==> src/rtl/router_terminal_endpoint.sv <==
// -----------------------------------------------------------------------------
// router_terminal_endpoint
//
// Device-side endpoint for one terminal of router_bus_gnrtr.
//   Source side: local packets are buffered in a first-word-fall-through TX
//   FIFO whose head is presented to the router. The router retires the head
//   by pulsing popin.
//   Sink side: a three-state FSM drains the router output with a registered
//   pop pulse (at most one packet every 3 cycles). It keeps packets whose
//   destination ID matches term_id or broadcast, stores them in an RX FIFO
//   and counts packets addressed elsewhere.
//
// Ports
//   clk            clock, all logic on posedge
//   reset          synchronous active-low reset
//   tx_data        local packet to send
//   tx_push        write tx_data into the TX FIFO
//   tx_full        TX FIFO full
//   tx_drop        sticky flag: a push arrived while the TX FIFO was full
//   data_out_i_in  TX FIFO head, presented to the router
//   pndng_i_in     TX FIFO not empty
//   popin          router consumes the TX head this cycle
//   data_out       packet that the router presents to this terminal
//   pndng          router has a packet pending
//   pop            consume the router packet (registered pulse)
//   rx_data        RX FIFO head
//   rx_valid       RX FIFO not empty
//   rx_pop         local logic consumes rx_data
//   misroute_cnt   saturating count of popped packets with a foreign ID
//   rx_cnt         saturating count of packets accepted into the RX FIFO
// -----------------------------------------------------------------------------
module router_terminal_endpoint #(
  parameter int unsigned pckg_sz    = 32,
  parameter int unsigned fifo_depth = 16,
  parameter logic [7:0]  term_id    = 8'd0,
  parameter logic [7:0]  broadcast  = 8'hFF
) (
  input  logic               clk,
  input  logic               reset,
  input  logic [pckg_sz-1:0] tx_data,
  input  logic               tx_push,
  output logic               tx_full,
  output logic               tx_drop,
  output logic [pckg_sz-1:0] data_out_i_in,
  output logic               pndng_i_in,
  input  logic               popin,
  input  logic [pckg_sz-1:0] data_out,
  input  logic               pndng,
  output logic               pop,
  output logic [pckg_sz-1:0] rx_data,
  output logic               rx_valid,
  input  logic               rx_pop,
  output logic [15:0]        misroute_cnt,
  output logic [15:0]        rx_cnt
);

  localparam int unsigned    AW         = (fifo_depth > 1) ? $clog2(fifo_depth) : 1;
  localparam int unsigned    CW         = AW + 1;
  localparam logic [CW-1:0]  LP_DEPTH   = CW'(fifo_depth);
  localparam logic [CW-1:0]  LP_CNT_ONE = CW'(1);
  localparam logic [AW-1:0]  LP_PTR_ONE = AW'(1);

  typedef enum logic [1:0] {
    ST_IDLE,
    ST_POP,
    ST_GAP
  } rx_state_e;

  // ---------------------------------------------------------------------------
  // TX FIFO
  // ---------------------------------------------------------------------------
  logic [pckg_sz-1:0] r_tx_mem [fifo_depth];
  logic [AW-1:0]      r_tx_wr_ptr;
  logic [AW-1:0]      r_tx_rd_ptr;
  logic [CW-1:0]      r_tx_count;
  logic               r_tx_drop;
  logic               w_tx_full;
  logic               w_tx_wr;
  logic               w_tx_rd;

  // Fullness is judged on the registered count, so a same-cycle popin does
  // not make room for a push.
  assign w_tx_full = (r_tx_count == LP_DEPTH);
  assign w_tx_wr   = tx_push && !w_tx_full;
  assign w_tx_rd   = popin && (r_tx_count != '0);

  // NOTE: the storage arrays have no reset. The pointers and counts decide
  // which entries are valid, and arrays without reset can map onto RAM.
  always_ff @(posedge clk) begin
    if (w_tx_wr) r_tx_mem[r_tx_wr_ptr] <= tx_data;
  end

  // NOTE: clocked blocks use only non-blocking assignments. Every register
  // then computes its next value from the state that existed before the edge.
  always_ff @(posedge clk) begin
    if (!reset) begin
      r_tx_wr_ptr <= '0;
      r_tx_rd_ptr <= '0;
      r_tx_count  <= '0;
      r_tx_drop   <= 1'b0;
    end else begin
      if (w_tx_wr) r_tx_wr_ptr <= r_tx_wr_ptr + LP_PTR_ONE;
      if (w_tx_rd) r_tx_rd_ptr <= r_tx_rd_ptr + LP_PTR_ONE;
      case ({w_tx_wr, w_tx_rd})
        2'b10:   r_tx_count <= r_tx_count + LP_CNT_ONE;
        2'b01:   r_tx_count <= r_tx_count - LP_CNT_ONE;
        default: r_tx_count <= r_tx_count;
      endcase
      if (tx_push && w_tx_full) r_tx_drop <= 1'b1;
    end
  end

  assign tx_full       = w_tx_full;
  assign tx_drop       = r_tx_drop;
  assign pndng_i_in    = (r_tx_count != '0);
  assign data_out_i_in = r_tx_mem[r_tx_rd_ptr];

  // ---------------------------------------------------------------------------
  // RX FSM and destination filter
  // ---------------------------------------------------------------------------
  rx_state_e          r_state;
  logic               r_pop;
  logic [15:0]        r_rx_acc_cnt;
  logic [15:0]        r_misroute_cnt;
  logic [CW-1:0]      r_rx_count;
  logic [7:0]         w_dst;
  logic               w_dst_match;
  logic               w_rx_wr;

  assign w_dst       = data_out[pckg_sz-1 -: 8];
  assign w_dst_match = (w_dst == term_id) || (w_dst == broadcast);
  // The packet is sampled on the edge that ends POP. A reset on that edge
  // discards the packet.
  assign w_rx_wr     = reset && (r_state == ST_POP) && w_dst_match;

  always_ff @(posedge clk) begin
    if (!reset) begin
      r_state        <= ST_IDLE;
      r_pop          <= 1'b0;
      r_rx_acc_cnt   <= '0;
      r_misroute_cnt <= '0;
    end else begin
      case (r_state)
        ST_IDLE: begin
          // The registered count guarantees room for the packet popped next.
          if (pndng && (r_rx_count < LP_DEPTH)) begin
            r_state <= ST_POP;
            r_pop   <= 1'b1;
          end
        end
        ST_POP: begin
          r_state <= ST_GAP;
          r_pop   <= 1'b0;
          if (w_dst_match) begin
            if (r_rx_acc_cnt != 16'hFFFF) r_rx_acc_cnt <= r_rx_acc_cnt + 16'd1;
          end else begin
            if (r_misroute_cnt != 16'hFFFF) r_misroute_cnt <= r_misroute_cnt + 16'd1;
          end
        end
        // GAP holds pop low for one cycle so that the router can update pndng.
        ST_GAP: r_state <= ST_IDLE;
        default: begin
          r_state <= ST_IDLE;
          r_pop   <= 1'b0;
        end
      endcase
    end
  end

  assign pop          = r_pop;
  assign rx_cnt       = r_rx_acc_cnt;
  assign misroute_cnt = r_misroute_cnt;

  // ---------------------------------------------------------------------------
  // RX FIFO
  // ---------------------------------------------------------------------------
  logic [pckg_sz-1:0] r_rx_mem [fifo_depth];
  logic [AW-1:0]      r_rx_wr_ptr;
  logic [AW-1:0]      r_rx_rd_ptr;
  logic               w_rx_rd;

  assign w_rx_rd = rx_pop && (r_rx_count != '0);

  always_ff @(posedge clk) begin
    if (w_rx_wr) r_rx_mem[r_rx_wr_ptr] <= data_out;
  end

  always_ff @(posedge clk) begin
    if (!reset) begin
      r_rx_wr_ptr <= '0;
      r_rx_rd_ptr <= '0;
      r_rx_count  <= '0;
    end else begin
      if (w_rx_wr) r_rx_wr_ptr <= r_rx_wr_ptr + LP_PTR_ONE;
      if (w_rx_rd) r_rx_rd_ptr <= r_rx_rd_ptr + LP_PTR_ONE;
      case ({w_rx_wr, w_rx_rd})
        2'b10:   r_rx_count <= r_rx_count + LP_CNT_ONE;
        2'b01:   r_rx_count <= r_rx_count - LP_CNT_ONE;
        default: r_rx_count <= r_rx_count;
      endcase
    end
  end

  assign rx_valid = (r_rx_count != '0);
  assign rx_data  = r_rx_mem[r_rx_rd_ptr];

endmodule

==> config.mk <==
export PLATFORM = asap7
export DESIGN_NAME = router_terminal_endpoint
export DESIGN_NICKNAME = d
export VERILOG_FILES = /design/src/rtl/router_terminal_endpoint.sv
export SDC_FILE = /design/constraint.sdc
export NUM_CORES = 1
export LEC_CHECK = 0
export BUFFER_PORTS_ARGS = -buffer_cell BUFx2_ASAP7_75t_R
export CORE_MARGIN = 2
export CORE_UTILIZATION = 25
export CORNER = TC
export DETAILED_ROUTE_END_ITERATION = 6
export PLACE_DENSITY = 0.48
export SLEW_MARGIN = 20
export SYNTH_ARGS = -nofsm -noshare
export SYNTH_HDL_FRONTEND = slang
export SYNTH_SLANG_ARGS = --single-unit
==> constraint.sdc <==
# times in ps, capacitances in fF
create_clock -name clk -period 380 [get_ports clk]
set_input_delay 19 -clock clk [delete_from_list [all_inputs] [get_ports clk]]
set_output_delay 19 -clock clk [all_outputs]
set_load 2 [all_outputs]
==> results of run 1 <==
## where the power goes
group | switching (mW) | total [mW] | internal, mW
clock network | 1.33 | 3.42 | 2.09
registers | 0.271 | 4.29 | 4.02
logic | 1.71 | 3.84 | 2.14
## critical path, delay by kind of cell, from the launching register on
kind / cells / cell delay, ps
and+or+nand+nor: 2 / 51
buffers and inverters: 3 / 71
AOI/OAI and AO/OA: 2 / 82
DFF: 1 / 76
## final timing paths
kind                            slack, ps          endpoint  depth (start not counted)             start
worst max-delay path                  -55       rx_data[15]                          7              flop
worst min-delay path                    5   r_rx_mem[2][26]                          5      data_out[31]
worst max register to register          9     r_rx_count[3]                         12        r_state[0]
worst min register to register         52  r_rx_mem[15][27]                          1  r_rx_mem[15][27]
## per-layer routing
layer	vias up	wire, µm	track usage
M7	-	0	0
M6	0	0	0
M5	0	291	0.007174
M4	202	1115	0.01093
M3	1849	9277	0.1323
M2	29160	8436	0.1584
M1	19740	-	-
## flip-flops by register name, indices dropped and copies added, names as in the netlist, named ones only
register	cells
r_rx_mem	512
r_rx_rd_ptr	4
r_rx_wr_ptr	4
r_state	2
r_tx_mem	512
r_tx_wr_ptr	4
r_tx_rd_ptr	4
misroute_cnt	16
pop	1
rx_cnt	16
r_tx_count	5
tx_drop	1
r_rx_count	5
## cells in the mapped netlist (all sizes together) (4+ instances only)
cell type,n,area (µm²)
AND2,37,3.295
AND3,96,8.398
AND4,11,1.123
AND5,6,0.6998
AO21,736,64.39
AOI21,35,4.082
BUF,494,36.70
DFFHQN,1094,319.0
FA,4,0.8165
INV,548,23.97
NAND2,898,78.56
NOR2,503,44.29
OA21,490,50.01
OA211,456,53.19
OAI21,107,12.48
OR2,63,5.511
OR3,168,14.70
OR4,24,2.449
OR5,11,1.283
XNOR2,20,3.208
XOR2,4,0.6415
## logic make-up (layout without fill, tap and decap cells)
logic type,after synthesis,after routing,share of synthesized area
buffers and inverters,1042,1413,0.08318
AOI/OAI and AO/OA,1826,1826,0.2528
xor gates and xnor gates,24,24,0.005277
DFF,1094,1094,0.4374
and+or+nand+nor,1819,1819,0.2202
adders and majority gates,4,4,0.001119
## stage by stage
stage / std cells / util / cell area, µm² / setup TNS, ps
5_1_grt: 6779 / 0.2879 / 834.5 / -3914
4_1_cts: 6721 / 0.2832 / 820.8 / -3556
2_1_floorplan: 5809 / - / 729.8 / -1.214
3_3_place_gp: 6303 / 0.2591 / 751.0 / -74.65
3_5_place_dp: 6303 / 0.2591 / 751.0 / -52.38
6_report: 6779 / 0.2879 / 834.5 / -2740
## cell type report
type                       instances  area [µm²]  share of cell area
timing repair inverter             1      0.1166           0.0001398
clock buffer                     103       35.08             0.04203
clock inverter                    19       3.062            0.003669
inverter                         548       24.39             0.02923
sequential                      1094       319.2              0.3824
multi-input combinational       3673       350.6              0.4201
tap                              599       17.47             0.02093
timing repair buffer             742       84.65              0.1014
## what timing repair did
item	4_1_cts	5_1_grt
pin swaps	26	61
hold buffers	243	0
gates resized for setup	188	174
setup endpoints to repair	64	113
hold endpoints to repair	961	0
gates cloned	38	23
setup buffers	15	36
==> metrics list, run 1 <==
- PwrDens: 13850 nW/µm²
- The slowest stage of the critical path is the DFFHQNx3_ASAP7_75t_R cell.
- Max-cap violations: 0
- Worst-path cell chain: BUFx12f -> BUFx16f -> OA211x2 -> OR3x1 -> AND3x1 -> AO21x1 -> BUFx3
* Core region area: a little under 3000 µm²
- The repair_antennas step left the layout with diodes totalling 0.
* Syn-to-layout area delta: 14.42%
- Status: finished, violations left
* Crit path setup slack, layout: -54.61 ps
- For this run, the number of Yosys warnings is 1.
- CTS Root Buffer Type: BUFx16f_ASAP7_75t_R
- Sum of net half-perimeters after detailed placement: 11.05 mm
* Count of pins over their slew limit: 0
* Post-DRT Antenna Nets: 0
* Leakage component of the power: 888.0 nW
- Maximum number of pins on one net before global-route repair: 76
- Across all hold checks on the routed design, the worst slack comes to 4.729 ps.
- The floorplan step set the die height to 58.01 µm.
* Syn_area_per_cell: 0.1256 µm²
* Starting density of the core: 0.2516
- During I/O placement, the number of pins put on the boundary was 171.
- Detailed-router iteration count before antenna repair: 5
* Cell Area, Synth: 729.4 µm²
- Input and output buffers added on the ports amount to 170.
- Critical path peak fanout: 38
- Total Routing Usage GR: 0.06395
- Most frequent standard cell in the layout excluding fill and tap cells: DFFHQNx1_ASAP7_75t_R
* Max-Slew Margin vs Limit: 0.4938
- Share of layout cells above drive strength 1: 0.3206
- The top cell types in the final layout, fill and taps aside, are DFFHQNx1_ASAP7_75t_R, NAND2x1_ASAP7_75t_R, AO21x1_ASAP7_75t_R.
* TritonCTS clock tree: built
* Post-synthesis net count: 5883
* Vias per std cell: 7.516
* Row count: 199
- Wire length of the first global-routing pass: 27.08 mm
- The worst setup path is launched from a flop.
- Highest achievable clock rate: roughly 2300 MHz
- Total via count after detailed routing: slightly above 50000
- Final Cycle Share: 1.144
* Critical Path Max Stage Delay: 76 ps
* Maximum vdd ir drop: 0.008228 V
- Worst-case setup slack after placement: -6.377 ps
* Post-CTS clock slew at the launch and capture registers of the worst setup and hold paths: roughly 17 ps
- Cells after Synth: 5809
- Hold Fails Final Rpt: 0
* Width of the die: 58.01 µm
- The share of the Yosys chip area taken by registers is 0.4374.
* Clock period minus final worst setup slack: about 430 ps
* Required arrival time at the worst endpoint: roughly 360 ps
- Number of sinks driven by the clock tree: 1094
- Violated checks: negative setup slack
* Number of DRC violations after detailed routing: 0
- The number of different library cells used by synthesis comes to 29.
- Primary FF master, synth: DFFHQNx1_ASAP7_75t_R
- In the final design database the tool counted 6201 nets.
- The worst setup path is captured at a primary output.
- In this run the number of H-tree levels came out at 3.
- No sink is reached through more buffers than the 3 on the longest clock path.
- Post-layout total power: 11.56 mW
* Number of setup violations in the final report: 64
- Vias in the first global route: 44510
- At the later pin of the worst-skew pair, clock insertion delay measures 100 ps.
* Class of the tightest hold or removal check: input port to flop
- After detailed routing, the total wire length is 19.12 mm.
- Setup repair after global routing could not meet its margin everywhere.
- Crit Path Category: flop to primary output
* Routability congestion estimate: about 0.54
- The number of clock buffers added by TritonCTS is 67.
- Worst Clk Skew: 11.56 ps
- Counting flops and latches in the post-synthesis netlist gives about 1100.
* Endpoint arrival time on the critical path: 416 ps
- The filler cells instantiated in the layout total between 10000 and 15000.
- Transition at the pin with the smallest max-transition slack: ~160 ps
- DRT iter0 DRCs: 1092
* Average detailed-routed wire length per instance: 2.820 µm
- In the synthesized netlist the async set-or-reset flop fraction comes to 0.
- GRT Residual Overflow: 0
- Area of the die: 3366 µm²
Power figures use the tool's default switching activity.
==> run 2: changes to the inputs <==
--- a/config.mk
+++ b/config.mk
@@ -6,7 +6,7 @@
 export NUM_CORES = 1
 export LEC_CHECK = 0
 export BUFFER_PORTS_ARGS = -buffer_cell BUFx2_ASAP7_75t_R
-export CORE_MARGIN = 2
+export CORE_MARGIN = 1.2
 export CORE_UTILIZATION = 25
 export CORNER = TC
 export DETAILED_ROUTE_END_ITERATION = 6
==> metrics list, run 2 (synthesis gave the netlist of run 1 again) <==
* Status: finished, violations left
* Violated checks: negative setup slack
- Setup repair after global routing missed its margin: yes
* Critical Path Max Stage Delay: 84 ps (+8 ps)
- Master of the slowest instance on the critical path: DFFHQNx3_ASAP7_75t_R
- Number of antenna repair diodes: 0 (unchanged)
* Maximum vdd ir drop: 0.008200 V (-0.34%)
- The final antenna-violating net count came to 0 (unchanged).
- The clock network latency to the later pin of the worst-skew pair was 104 ps (+4 ps).
- Starting density of the core: 0.2516 (unchanged)
* Clock period minus final worst setup slack: 439.0 ps (+4.367 ps)
- Vias in the first global route: 45110 (+1.3%)
- The number of buffers inserted during clock tree synthesis came to 67 (unchanged).
* Critical path peak fanout: 31 (-18%)
* Number of setup violations in the final report: 64 (unchanged)
- In the final layout, the registers with the most flip-flops are r_rx_mem: 512 flops, r_tx_mem: 512 flops.
- Vertical extent of the die: 56.41 µm (-2.8%)
* Required arrival time at the worst endpoint: 361 ps (about the same)
- Hold Fails Final Rpt: 0 (unchanged)
- The final number of max-transition violations was 0 (unchanged).
- Crit path setup slack, layout: -58.98 ps (-4.367 ps)
* Row count: 199 (unchanged)
* Crit Path Category: flop to primary output
- The largest net degree at the start of global routing was 65 (-14%).
* Aggregate routed wire length: 19.44 mm (+1.7%)
- Highest-count cells in the layout ignoring fill and taps: DFFHQNx1_ASAP7_75t_R, NAND2x1_ASAP7_75t_R, AO21x1_ASAP7_75t_R
- Endpoint arrival time on the critical path: 420 ps (+4 ps)
- The share of the clock period used by the worst path after layout is 1.155 (+0.01149).
* Detailed-router iteration count before antenna repair: 4 (-1)
- TritonCTS built the clock tree.
- The global-route wire length before repair was 27.34 mm (+0.94%).
- H-Tree Depth: 3 (unchanged)
- PortBufs: 170 (unchanged)
- The max capacitance violation total was 0 (unchanged).
- The total I/O pin count was 171 (unchanged).
- The number of clock sinks is 1094 (unchanged).
- The share of final-layout standard cells stronger than drive strength 1 was 0.3272 (+0.006673).
* Total Routing Usage GR: 0.06876 (+0.004809)
- Deepest clock path buffer count: 3 (unchanged)
- The final-stage net count came to 6239 (+0.61%).
* Most frequent standard cell in the layout excluding fill and tap cells: DFFHQNx1_ASAP7_75t_R
* Family with the most delay on the worst path: buffers and inverters
- Transition at the pin with the smallest max-transition slack: 216.9 ps (+54.94 ps)
- The max-slew headroom at the worst pin came to 0.3222 (-0.1717).
* Width of the die: 56.41 µm (-2.8%)
- The starting DRC count in detailed routing is 997 (-8.7%).
- Class of the tightest hold or removal check: input port to flop
- Total via count after detailed routing: 51800 (+1.7%)
- Post-layout total power: 11.95 mW (+3.4%)
- The wire length on M3 was 9.491 mm (+2.3%).
* Capturing element type of the critical path: primary output
* Buf+Inv Stages, Crit Path: 3 (unchanged)
* Vias per std cell: 7.598 (+1.1%)
- Highest achievable clock rate: 2278 MHz (-0.99%)
* Leakage component of the power: 901.6 nW (+1.5%)
* Worst-path cell chain: BUFx6f -> BUFx24 -> OA211x2 -> OR3x1 -> AND3x1 -> AO21x1 -> BUFx2
- Compared with the post-synthesis result, the final layout area differs by 15.79%.
* CTS Root Buffer Type: BUFx16f_ASAP7_75t_R
- M4 wire length: 1.121 mm (+0.54%)
* Critical path launch point type: flop
- PwrDens: 14140 nW/µm² (+2.1%)
- The clock transition at the register clock pins on the worst setup and hold paths after CTS is 18 ps (about the same).
* Number of DRC violations after detailed routing: 0 (unchanged)
* Core region area: 2899 µm² (unchanged)
- The sum of routed wire segments on M2 is 8.508 mm (+0.85%).
- Routability congestion estimate: 0.5316 (-0.77%)
- The largest clock skew in the final design was 12.95 ps (+1.387 ps).
- The half-perimeter wire length after placement was 10.64 mm (-3.8%).
* GRT Residual Overflow: 0 (unchanged)
- The die area was 3182 µm² (-5.4%).
* Fin Hold WS: 16.77 ps (+12.04 ps)
* Average detailed-routed wire length per instance: 2.851 µm (+1.1%)
run 2: cell types whose count changed in the layout (fill, tap and decap cells not counted), moves of 6 or more:
cell                 previous run  this run
BUFx10_ASAP7_75t_R             26        20
NAND2x1_ASAP7_75t_R           892       886
BUFx8_ASAP7_75t_R               2         8
NAND2x2_ASAP7_75t_R             6        12
BUFx3_ASAP7_75t_R             136       149
AO21x1_ASAP7_75t_R            724       718
BUFx12f_ASAP7_75t_R            72        96
BUFx16f_ASAP7_75t_R             9        17
BUFx6f_ASAP7_75t_R            116        94
AO21x2_ASAP7_75t_R             12        18
BUFx2_ASAP7_75t_R             381       392
run 2: timing repair:
action / 4_1_cts / 5_1_grt
endpoints found under the setup margin: 64 / 100
setup buffers: 34 / 24
pin swaps: 79 / 89
hold buffers: 264 / 0
gates cloned: 62 / 41
hold endpoints to repair: 1012 / 0
gates resized for setup: 314 / 157
run 2: worst reg2reg max path, stage by stage, from the launching register on:
cell and delay [ps]:
DFFHQNx1_ASAP7_75t_R 52, INVx1_ASAP7_75t_R 20, AND3x1_ASAP7_75t_R 31, BUFx3_ASAP7_75t_R 22
OAI21x1_ASAP7_75t_R 12, BUFx6f_ASAP7_75t_R 22, OR4x1_ASAP7_75t_R 75, BUFx6f_ASAP7_75t_R 33
NAND2x1_ASAP7_75t_R 48, OA21x2_ASAP7_75t_R 25, BUFx2_ASAP7_75t_R 18
run 2: layer usage:
metal | share of wire | GRT usage | up-vias
M7 | 0 | 0 | -
M6 | 0 | 0 | 0
M5 | 0.016 | 0.008171 | 0
M4 | 0.058 | 0.01106 | 232
M3 | 0.49 | 0.1430 | 2029
M2 | 0.44 | 0.1700 | 29730
M1 | - | - | 19810
run 2: report_power, final:
group / switching (mW) / internal, mW / leakage, nW
clock network: 1.38 / 2.09 / 60.4
registers: 0.274 / 4.02 / 238
logic: 1.80 / 2.37 / 603
run 2: final timing paths:
kind | depth (start not counted) | start | end | slack, ps
max | 7 | flop | rx_data[1] | -59
min | 5 | tx_data[2] | r_tx_mem[2][2] | 17
max reg2reg | 10 | r_state[0] | r_rx_mem[1][10] | 8
min reg2reg | 1 | r_rx_mem[3][24] | r_rx_mem[3][24] | 52
run 2: area by class of cell:
type,instances,area [µm²]
flip-flops and latches,1094,319.2
well taps,599,17.47
inverters,548,24.51
fillers,12710,2054
multi-input cells,3673,351.1
repair inverters,1,0.1895
clock inverters,22,5.088
repair buffers,780,92.36
clock buffers,101,34.69
run 2: metrics by stage:
step	utilization	instances	setup slack, ps	instance area [µm²]	setup TNS [ps]
2_1_floorplan	-	5809	-1.214	729.8	-1.214
3_3_place_gp	0.2574	6275	-13.64	746.0	-13.64
3_5_place_dp	0.2574	6275	0.3718	746.0	0
4_1_cts	0.2866	6757	-71.53	830.8	-3942
5_1_grt	0.2914	6818	-73.11	844.5	-4123
6_report	0.2914	6818	-58.98	844.5	-3001
